==> config.mk <==
export PLATFORM = ihp-sg13g2
export DESIGN_NAME = hpdcache_rsp_router
export DESIGN_NICKNAME = d
export VERILOG_FILES = /design/src/rtl/hpdcache_rsp_router.sv
export SDC_FILE = /design/constraint.sdc
export NUM_CORES = 1
export LEC_CHECK = 0
export ABC_AREA = 1
export BUFFER_PORTS_ARGS = -buffer_cell sg13g2_buf_4
export CAP_MARGIN = 0
export CORE_UTILIZATION = 40
export DETAILED_ROUTE_END_ITERATION = 8
export GPL_TIMING_DRIVEN = 0
export MAX_ROUTING_LAYER = Metal4
export PLACE_DENSITY = 0.84
export SLEW_MARGIN = 20
export SYNTH_ARGS = -nofsm -noshare
export SYNTH_HDL_FRONTEND = slang
export SYNTH_SLANG_ARGS = --single-unit
==> constraint.sdc <==
create_clock -name clk_i -period 1.1 [get_ports clk_i]
set_input_delay 0.11 -clock clk_i [delete_from_list [all_inputs] [get_ports clk_i]]
set_output_delay 0.11 -clock clk_i [all_outputs]
set_load 0.1 [all_outputs]
==> src/rtl/hpdcache_rsp_router.sv <==
`default_nettype none
// +----------------------------------------------------------------------------+
// | Module   : hpdcache_rsp_router                                             |
// | Purpose  : Return-path companion to the fixed-priority request arbiter.    |
// |            Records the one-hot grant of every accepted request in a        |
// |            circular FIFO and steers each in-order downstream response      |
// |            back to the requester that issued it.                           |
// | Ports    : clk_i, rst_ni (async, active-low)                               |
// |            req_gnt_i/req_fire_i/req_ready_o  : request-side tracking       |
// |            rsp_valid_i/rsp_ready_o/rsp_data_i: shared downstream response  |
// |            rsp_valid_o/rsp_ready_i/rsp_data_o: per-requester response      |
// |            outstanding_o    : number of tracked, unanswered requests       |
// |            unexpected_rsp_o : pulse, response seen with nothing tracked    |
// | Revision : 1.0 - initial release                                           |
// +----------------------------------------------------------------------------+
module hpdcache_rsp_router #(
   parameter int unsigned N     = 4,
   parameter int unsigned DEPTH = 4,
   parameter int unsigned W     = 32
) (
   input  logic                         clk_i,
   input  logic                         rst_ni,
   input  logic [N-1:0]                 req_gnt_i,
   input  logic                         req_fire_i,
   output logic                         req_ready_o,
   input  logic                         rsp_valid_i,
   output logic                         rsp_ready_o,
   input  logic [W-1:0]                 rsp_data_i,
   output logic [N-1:0]                 rsp_valid_o,
   input  logic [N-1:0]                 rsp_ready_i,
   output logic [W-1:0]                 rsp_data_o,
   output logic [$clog2(DEPTH+1)-1:0]   outstanding_o,
   output logic                         unexpected_rsp_o
);

   localparam int unsigned c_ptr_w = $clog2(DEPTH);
   localparam int unsigned c_cnt_w = $clog2(DEPTH+1);
   localparam logic [c_ptr_w-1:0] c_last_ptr = c_ptr_w'(DEPTH-1);
   localparam logic [c_cnt_w-1:0] c_depth    = c_cnt_w'(DEPTH);

   logic [N-1:0]       r_mem [DEPTH];
   logic [c_ptr_w-1:0] r_wptr;
   logic [c_ptr_w-1:0] r_rptr;
   logic [c_cnt_w-1:0] r_count;
   logic               r_unexpected;

   logic               w_empty;
   logic               w_full;
   logic               w_push;
   logic               w_pop;
   logic [N-1:0]       w_head;

   assign w_empty = (r_count == '0);
   assign w_full  = (r_count == c_depth);

   // Ready depends on registered state only: a pop in the same cycle does
   // not free a slot, which keeps rsp_ready_i off the request-side path.
   assign req_ready_o = !w_full;
   assign w_push      = req_fire_i & !w_full;

   // Zero-latency routing of the response to the requester at the head.
   assign w_head      = r_mem[r_rptr];
   assign rsp_valid_o = w_head & {N{rsp_valid_i & !w_empty}};
   assign rsp_ready_o = !w_empty & (|(w_head & rsp_ready_i));
   assign rsp_data_o  = rsp_data_i;
   assign w_pop       = rsp_valid_i & rsp_ready_o;

   assign outstanding_o    = r_count;
   assign unexpected_rsp_o = r_unexpected;

   always_ff @(posedge clk_i or negedge rst_ni) begin
      if (!rst_ni) begin
         for (int i = 0; i < int'(DEPTH); i++) begin
            r_mem[i] <= '0;
         end
         r_wptr       <= '0;
         r_rptr       <= '0;
         r_count      <= '0;
         r_unexpected <= 1'b0;
      end else begin
         if (w_push) begin
            r_mem[r_wptr] <= req_gnt_i;
            // Explicit wrap so that non-power-of-two depths work.
            r_wptr <= (r_wptr == c_last_ptr) ? '0 : r_wptr + 1'b1;
         end
         if (w_pop) begin
            r_rptr <= (r_rptr == c_last_ptr) ? '0 : r_rptr + 1'b1;
         end
         case ({w_push, w_pop})
            2'b10:   r_count <= r_count + 1'b1;
            2'b01:   r_count <= r_count - 1'b1;
            default: r_count <= r_count;
         endcase
         r_unexpected <= rsp_valid_i & w_empty;
      end
   end

`ifndef SYNTHESIS
   always @(posedge clk_i) begin
      if (rst_ni) begin
         if (w_push) begin
            assert ($onehot(req_gnt_i))
               else $error("grant vector not one-hot on push");
         end
         assert (!(req_fire_i && w_full))
            else $error("request fired while tracker full");
         assert ($onehot0(rsp_valid_o))
            else $error("more than one response valid asserted");
         assert (r_count <= c_depth)
            else $error("outstanding count exceeds depth");
      end
   end
`endif

endmodule
`default_nettype wire
# After elaboration in Yosys (flattened, before gate mapping)
# Index checks and enable logic that the tools add are counted.
[classes]
n_addsub = 4
n_lt_le_gt_ge = 3
eq_ne = 5
muxes = 9
bitwise_logic = 9
n_reduce_logical = 6
[ops]
columns = ["cell", "count"]
rows = [
  ["$bwmux 16", 1],
  ["$mux 4", 3],
  ["$and 4x4->4", 2],
  ["$bmux 4 s2", 1],
  ["$demux 4 s2", 1],
  ["$eq 2x2->1 const B", 3],
  ["$ge 3x3->1 const B", 2],
  ["$not 2->3", 2],
  ["$pmux 3 s2", 1],
  ["$and 1x1->1", 5],
  ["$add 2x1->2 const B", 2],
  ["$mux 2", 2],
  ["$reduce_or 4->1", 1],
  ["$add 3x1->3 const B", 1],
  ["$eq 3x3->1 const B", 1],
  ["$logic_not 3->1", 1],
  ["$lt 3x1->1 const B", 1],
  ["$sub 3x1->3 const B", 1],
  ["$eq 2x1->1 const B", 1],
  ["$logic_not 1->1", 2],
  ["$reduce_bool 2->1", 1],
  ["$logic_and 1x1->1", 1],
]
[word_totals]
reg_bits = 24
inputBits = 44
out_inout_bits = 42
word_cells = 44

# Longest topological paths before layout
# Gate-level depths: netlist of the first run.
[logic_depth]
depth_word = 10
depth_mapped = 13
mapped_depth_nobuf = 12

# Least setup slack after synthesis of the first run
# No wires, ideal clock.
[synth_timing]
path_type = "register -> register"
start = "register r_count[2], in the netlist outstanding_o[2]"
end = "register r_count[1], in the netlist outstanding_o[1]"
setup_ns = 0.120
arrival_ns = 1.739
slack_ns = -0.759
path_stages_with_launch = 9
path_buffers = 0
period_less_slack_ns = 1.859
cell_sequence = "dfrbpq_1 nand2_1 nand2_1 inv_1 nand2_1 nand2_2 nand2_2 nand2_1 nand2_1"
[synth_via]
word_cells_on_any_way = 11
classes_between = "eq/ne: 3; mux: 1; bitwise: 3; reduce/logical: 4"
[synth_lines]
columns = ["item", "line_no", "rtl"]
rows = [
  ["from (decl)", "44", "logic [c_cnt_w-1:0] r_count;"],
  ["from (signal assigned)", "90", "2'b10: r_count <= r_count + 1'b1;"],
  ["from (signal assigned)", "91", "2'b01: r_count <= r_count - 1'b1;"],
  ["from (signal assigned)", "92", "default: r_count <= r_count;"],
  ["$eq 3x3->1 (*)", "54", "assign w_full = (r_count == c_depth);"],
  ["$logic_not 1->1 (*)", "--", ""],
  ["net req_ready_o", "25", "output logic req_ready_o,"],
  ["$and 1x1->1 (*)", "59", "assign w_push = req_fire_i & !w_full;"],
  ["$eq 2x1->1 or $eq 2x2->1 (tied branches)", "89", "case ({w_push, w_pop})"],
  ["$pmux 3 s2 or $reduce_bool 2->1 (tied branches)", "--", ""],
]
# The timed path passes the listed nets; every way through them passes the cells marked *.
# A chain may end at the register's enable or synchronous reset.

# Worst setup path after layout of the first run
[layout_timing]
start = "register r_rptr[0]"
end = "output port rsp_ready_o"
[layout_via]
elab_chain_len = 7
[layout_rtl]
columns = ["item", "line_no", "rtl"]
rows = [
  ["from (decl)", "43", "logic [c_ptr_w-1:0] r_rptr;"],
  ["from (signal assigned)", "87", "r_rptr <= (r_rptr == c_last_ptr) ? '0 : r_rptr + 1'b1;"],
  ["$not 2->3 (not written as such)", "62", "assign w_head = r_mem[r_rptr];"],
  ["$bmux 4 s2", "62", ""],
  ["$mux 4 (not written as such) (2 in series)", "62", ""],
  ["$and 4x4->4", "64", "assign rsp_ready_o = !w_empty & (|(w_head & rsp_ready_i));"],
  ["$reduce_or 4->1", "64", ""],
  ["$and 1x1->1", "64", ""],
  ["to (decl)", "27", "output logic rsp_ready_o,"],
]
# No other way between the ends. The select of a mux whose other input is x is not followed.

==> results of run 1 <==
[layout make-up]
type | instances | area share [%]
inverters | 13 | 2.78
plain buffers | 34 | 6.73
multi-input cells | 109 | 28.0
flip-flops and latches | 24 | 31.9
clock buffers | 8 | 2.54
repair buffers | 74 | 28.1
[report_power, final]
part           internal [uW]  switching (uW)
Combinational            100             251
Sequential              1160               0
Clock                    199             199
[how the worst max path moves through the flow]
stage                     cells past startpoint        startpoint          endpoint  slack (ns)
after floorplan                               4  outstanding_o[1]    rsp_valid_o[0]       -0.23
after global routing                         10         r_rptr[0]       rsp_ready_o       -0.25
after global placement                       11         r_rptr[1]  outstanding_o[1]       -0.04
after detailed placement                     15         r_rptr[0]  outstanding_o[1]       -0.51
after CTS                                    10         r_rptr[0]       rsp_ready_o       -0.17
final                                         9         r_rptr[0]       rsp_ready_o       -0.19
[sequential cells by signal, summed over array words and instances, names as in the netlist]
signal and flops:
r_rptr 2, outstanding_o 3, r_wptr 2, unexpected_rsp_o 1, r_mem 16
[cells by family after synthesis]
kind of cell	Yosys count	share of synthesized area, %
buffers and inverters	48	15.6
xor gates and xnor gates	6	3.45
AOI/OAI and AO/OA	16	5.74
DFF	24	46.5
and+or+nand+nor	87	28.6
[synthesized netlist by cell type]
| library cell | number |
|---|---|
| nor2b_2 | 1 |
| nand3_1 | 16 |
| nor2_2 | 3 |
| inv_1 | 12 |
| nand2_1 | 49 |
| buf_16 | 1 |
| buf_1 | 32 |
| buf_2 | 2 |
| inv_16 | 1 |
| o21ai_1 | 16 |
| dfrbpq_1 | 24 |
| nor2b_1 | 4 |
| nand3b_1 | 1 |
| nor2_1 | 4 |
| xnor2_1 | 5 |
| xor2_1 | 1 |
| nand2_2 | 8 |
| and3_1 | 1 |
[metal layers]
metal	track usage (%)	up-vias
Metal3	9.77	6
Metal1	-	715
Metal4	0	0
Metal5	-	-
Metal2	16.8	583
[what timing repair did]
action | CTS | global route
gates resized for setup | 26 | 2
setup buffers | 12 | 4
gates cloned | 0 | 0
endpoints found under the setup margin | 10 | 10
hold endpoints to repair | 0 | 0
pin swaps | 7 | 3
[critical path: stages (launching register included)]
cell and delay, ns:
dfrbpq_2 0.21, buf_16 0.09, buf_1 0.09, nand2_1 0.05
nand3_1 0.06, nand3_1 0.14, nand2_2 0.07, nor2_2 0.06
nor2b_2 0.08, buf_8 0.12
[per-stage QoR]
step	worst slack (ns)	area, um^2	utilization (%)	power, uW
floorplan	-0.228	2580	-	1410
global placement	-0.0401	3350	55.9	1520
detailed placement	-0.510	3390	56.6	1530
CTS	-0.166	3690	61.5	1910
global route	-0.253	3720	62.1	1960
finish	-0.186	3720	62.1	1910
==> reports/qor.yml, run 1 <==
layout_common_cells: "53 x buf_4, 52 x buf_1, 30 x nand2_1, 27 x nand2_2, 19 x dfrbpq_1"
fillerInstances: 322
top_signal_layer_used: "Metal4"
tritoncts: "done"
hold_buffers: 0
post_route_cells_drive_above_1_share_pct: 41.2
netlist_area_um2: 2530
post-route-period-util_pct: 117
largest_net_degree_at_the_start_of_global_routing: 9
clock_sinks: 24
port_buffers: 53
design.portCount: 86
worst_slew_margin_rel_pct: 90.0
detail_route.iter0.violations: 81
die_x_um: 114
drt-vias-per-instance: 4.98
crit_path_max_fanout: 4
area.growth.synth_to_final_pct: 47.2
drcViolationCount: 0
seq_area_frac_synth_pct: 46.5
row_count: 20
numCtsBuffers: 5
end_kind: "output port"
floorplan.tapcells: 0
drt_pass1_iterations: 4
cts-root-buf: "buf_4"
drv_fanout: 0
rsz0062_at_grt: "true"
antenna_violations_before_repair: 0
max-vdd-ir-drop_v: 0.00507
fin_crit_ns: 1.29
wire_per_inst_um: 23.3
whs_ns: 0.0720
wl_metal3_um: 2520
crit_path_start_kind: "register"
diodes: 0
yosysTopAreaCellShare_pct: 46.5
grt_use_total_pct: 8.94
maxCapViolations: 0
total_instance_count_after_detailed_placement: 240
pwr_density_cell_nw_per_um2: 513
postRouteAntennaNets: 0
final-setup-viol-count: 8
gp_congestion: 0.660
detailed_place_hpwl_um: 4880
first_global_vias: 1379
failed_checks: "setup timing"
clock_tree.buffer_depth: 2
rr_endpoint: "outstanding_o[2]"
finish.cell_count_without_fillers: 262
worst-endpoint-arrival_ns: 1.18
initial_core_util_pct: 42.2
fin_skew_ns: 0.00464
placeableCoreArea_um2: 5990
min_delay_path_depth: 2
die_h_um: 114
synthesis.area_per_instance_um2: 14.0
main_area_contributors_after_synthesis: "dfrbpq_1 47%, nand2_1 14%, buf_1 9.2%"
design.die.area_um2: 13100
multi_input_area_um2: 1040
min-delay-start: "rsp_valid_i"
syn-num-nets: 225
hold_path_endpoint: "unexpected_rsp_o"
ys_types: 18
tns_ns: -1.06
power.static_leakage_uw: 0.171
status: "complete, but fails checks"
globalRoute.totalOverflow: 0
cell_count_of_the_worst_reg_to_reg_path: 14
cts_max_level: 2
sequential_cell_area_um2: 1180
metal4RoutedLength_um: 36
ff2ff_setup_slack_ns: -0.16
grt_first_pass_wirelength_um: 9000
max_freq_mhz: 778
synth_cells: 181
fin_ws_ns: -0.186
nNetsFinal: 305
post-synth-top-area-cell: "dfrbpq_1"
wirelength_um: 6120
hold_path.class: "primary input to register"
worstSkewPairLatency_ns: 0.19
crit-reg2reg-launch: "r_rptr[0]"
worst_setup_path_type: "register to output port"
layout_commonest_cell: "buf_4"
route.vias.total: 1304
ys_ff_latch: 24
routedLengthmetal2_um: 3560
synth-warning-count: 1
worstMarginPinSlew_ns: 0.251
required_ns: 0.99
drv_slew: 0
final_hold_violation_count: 0
worst_setup_hold_path_clk_slew_ns: 0.05
No activity file was read; power rests on OpenSTA's default activity.
==> inputs of run 2 (changes only) <==
- GPL_ROUTABILITY_DRIVEN: unset -> 0
- PLACE_DENSITY: 0.84 -> 0.81
==> run 2 against run 1 <==
  * The flow still finishes with violations (setup timing)
  * Die area unchanged
  * Clock skew down 0.0012 ns
  * Sequential share of layout area down 0.41 points
  * First-iteration DRC count down 15%
  * Core utilization up 0.82 points
  * Routed wire length up 1.8%
  * Worst setup slack better by 0.023 ns
  * Critical endpoint unchanged
==> reports/qor.yml, run 2 (synthesis gave the netlist of run 1 again) <==
postRouteAntennaNets: 0  # unchanged
wire_per_inst_um: 23.9  # +2.2%
end_kind: "output port"
worstMarginPinSlew_ns: 0.222  # -0.0289 ns
row_count: 20  # unchanged
nNetsFinal: 304  # -0.33%
numCtsBuffers: 5  # unchanged
floorplan.tapcells: 0  # unchanged
drv_fanout: 0  # unchanged
power.static_leakage_uw: 0.171  # +0.38%
pwr_density_cell_nw_per_um2: 507  # -1.3%
fin_skew_ns: 0.00341  # -0.00123 ns
hold_path.class: "primary input to register"
drt_pass1_iterations: 4  # unchanged
drv_slew: 0  # unchanged
die_x_um: 114  # unchanged
post-route-util_pct: 62.9  # +0.82 points
cts_max_level: 2  # unchanged
routedLengthmetal2_um: 3210  # -9.7%
largest_register_ffs: 16  # unchanged
initial_core_util_pct: 42.2  # unchanged
min_delay_path_depth: 2  # unchanged
final-setup-viol-count: 10  # +2
wl_metal3_um: 2820  # +12%
placeableCoreArea_um2: 5990  # unchanged
failed_checks: "setup timing"
top_signal_layer_used: "Metal4"
placement.setup.worst_slack_ns: -0.516  # -0.00602 ns
hold_buffers: 0  # unchanged
post-route-period-util_pct: 115  # -2.1 points
metal4RoutedLength_um: 193  # +440%
die_h_um: 114  # unchanged
port_buffers: 53  # unchanged
rsz0062_at_grt: "true"
tritoncts: "done"
grt_first_pass_wirelength_um: 8800  # -2.2%
fin_ws_ns: -0.163  # +0.0230 ns
cts-root-buf: "buf_4"
crit-reg2reg-launch: "r_rptr[0]"
clock_sinks: 24  # unchanged
totalPowerFinal_uw: 1910  # about the same
status: "complete, but fails checks"
first_global_vias: 1329  # -3.6%
final_design_area_no_fill_um2: 3770  # +1.3%
max_freq_mhz: 792  # +1.8%
drcViolationCount: 0  # unchanged
required_ns: 0.99  # about the same
layout_commonest_cell: "buf_4"
detail_route.iter0.violations: 69  # -15%
crit_path_start_kind: "register"
worst_slew_margin_rel_pct: 91.1  # +1.2 points
globalRoute.totalOverflow: 0  # unchanged
worst-endpoint-arrival_ns: 1.15  # -0.03 ns
wirelength_um: 6230  # +1.8%
min-delay-start: "rsp_valid_i"
worstSkewPairLatency_ns: 0.20  # about the same
drt-vias-per-instance: 4.95  # -0.46%
grt_use_total_pct: 8.66  # -0.28 points
max-vdd-ir-drop_v: 0.00482  # -4.9%
route.vias.total: 1293  # -0.84%
final_hold_violation_count: 0  # unchanged
crit_start: "r_rptr[0]"
maxCapViolations: 0  # unchanged
cell_count_of_the_worst_reg_to_reg_path: 13  # -1
design.portCount: 86  # unchanged
largest_net_degree_at_the_start_of_global_routing: 9  # unchanged
detailed_place.area_um2: 3390  # unchanged
diodes: 0  # unchanged
detailed_place_hpwl_um: 4770  # -2.3%
fin_crit_ns: 1.26  # -0.0230 ns
post_route_cells_drive_above_1_share_pct: 41.4  # +0.16 points
clock_tree.buffer_depth: 2  # unchanged
antenna_violations_before_repair: 0  # unchanged
crit_path_max_fanout: 8  # +4
worst_setup_hold_path_clk_slew_ns: 0.05  # about the same
area.growth.synth_to_final_pct: 49.1
largest_register: "r_mem"
worst_setup_path_type: "register to output port"
layout_common_cells: "54 x buf_4, 50 x buf_1, 29 x nand2_1, 28 x nand2_2, 19 x dfrbpq_1"
design.die.area_um2: 13100  # unchanged
run 2: final timing paths:
path                               endpoint  slack, ns
max                             rsp_ready_o      -0.16
min in group asynchronous  outstanding_o[2]       0.21
min reg2reg                       r_wptr[0]       0.29
min                        unexpected_rsp_o       0.06
max in group asynchronous          r_mem[6]       0.59
max reg2reg                outstanding_o[2]      -0.11
run 2: timing repair:
action	4_1_cts	5_1_grt
setup endpoints to repair	10	11
cloned	0	0
pin swaps	10	9
gates resized for setup	21	9
setup buffers	8	7
run 2: final cells by class:
| type | count | area (um^2) |
|---|---|---|
| buffer | 34 | 256 |
| clock buffer | 8 | 94.3 |
| fill | 311 | 2220 |
| inverter | 13 | 102 |
| multi-input combinational | 109 | 1040 |
| sequential | 24 | 1180 |
| timing repair buffer | 73 | 1090 |
run 2: per-layer routing:
layer   GRT usage [%]  vias up
Metal5              -        -
Metal4              0        0
Metal3           10.4       31
Metal2           15.0      544
Metal1              -      718
run 2: where the power goes:
group	internal (uW)	switching (uW)
clock network	198	200
logic	101	250
registers	1160	0
run 2: through the flow:
step | TNS [ns] | instances | hold slack, ns
finish | -0.801 | 261 | 0.0648
global placement | -0.310 | 234 | 0.269
global route | -1.66 | 261 | 0.0509
detailed placement | -3.67 | 240 | 0.272
CTS | -0.351 | 255 | 0.0626
floorplan | -4.12 | 181 | 0.200
run 2: worst max-delay path: stages, from the launching register on:
cell and delay (ns):
dfrbpq_2 0.21, buf_16 0.09, inv_16 0.03, buf_16 0.07, nand2_1 0.04, nand3_1 0.11, nand3_1 0.07, nand2_1 0.07
nor2_2 0.10, nor2b_2 0.06, buf_8 0.11
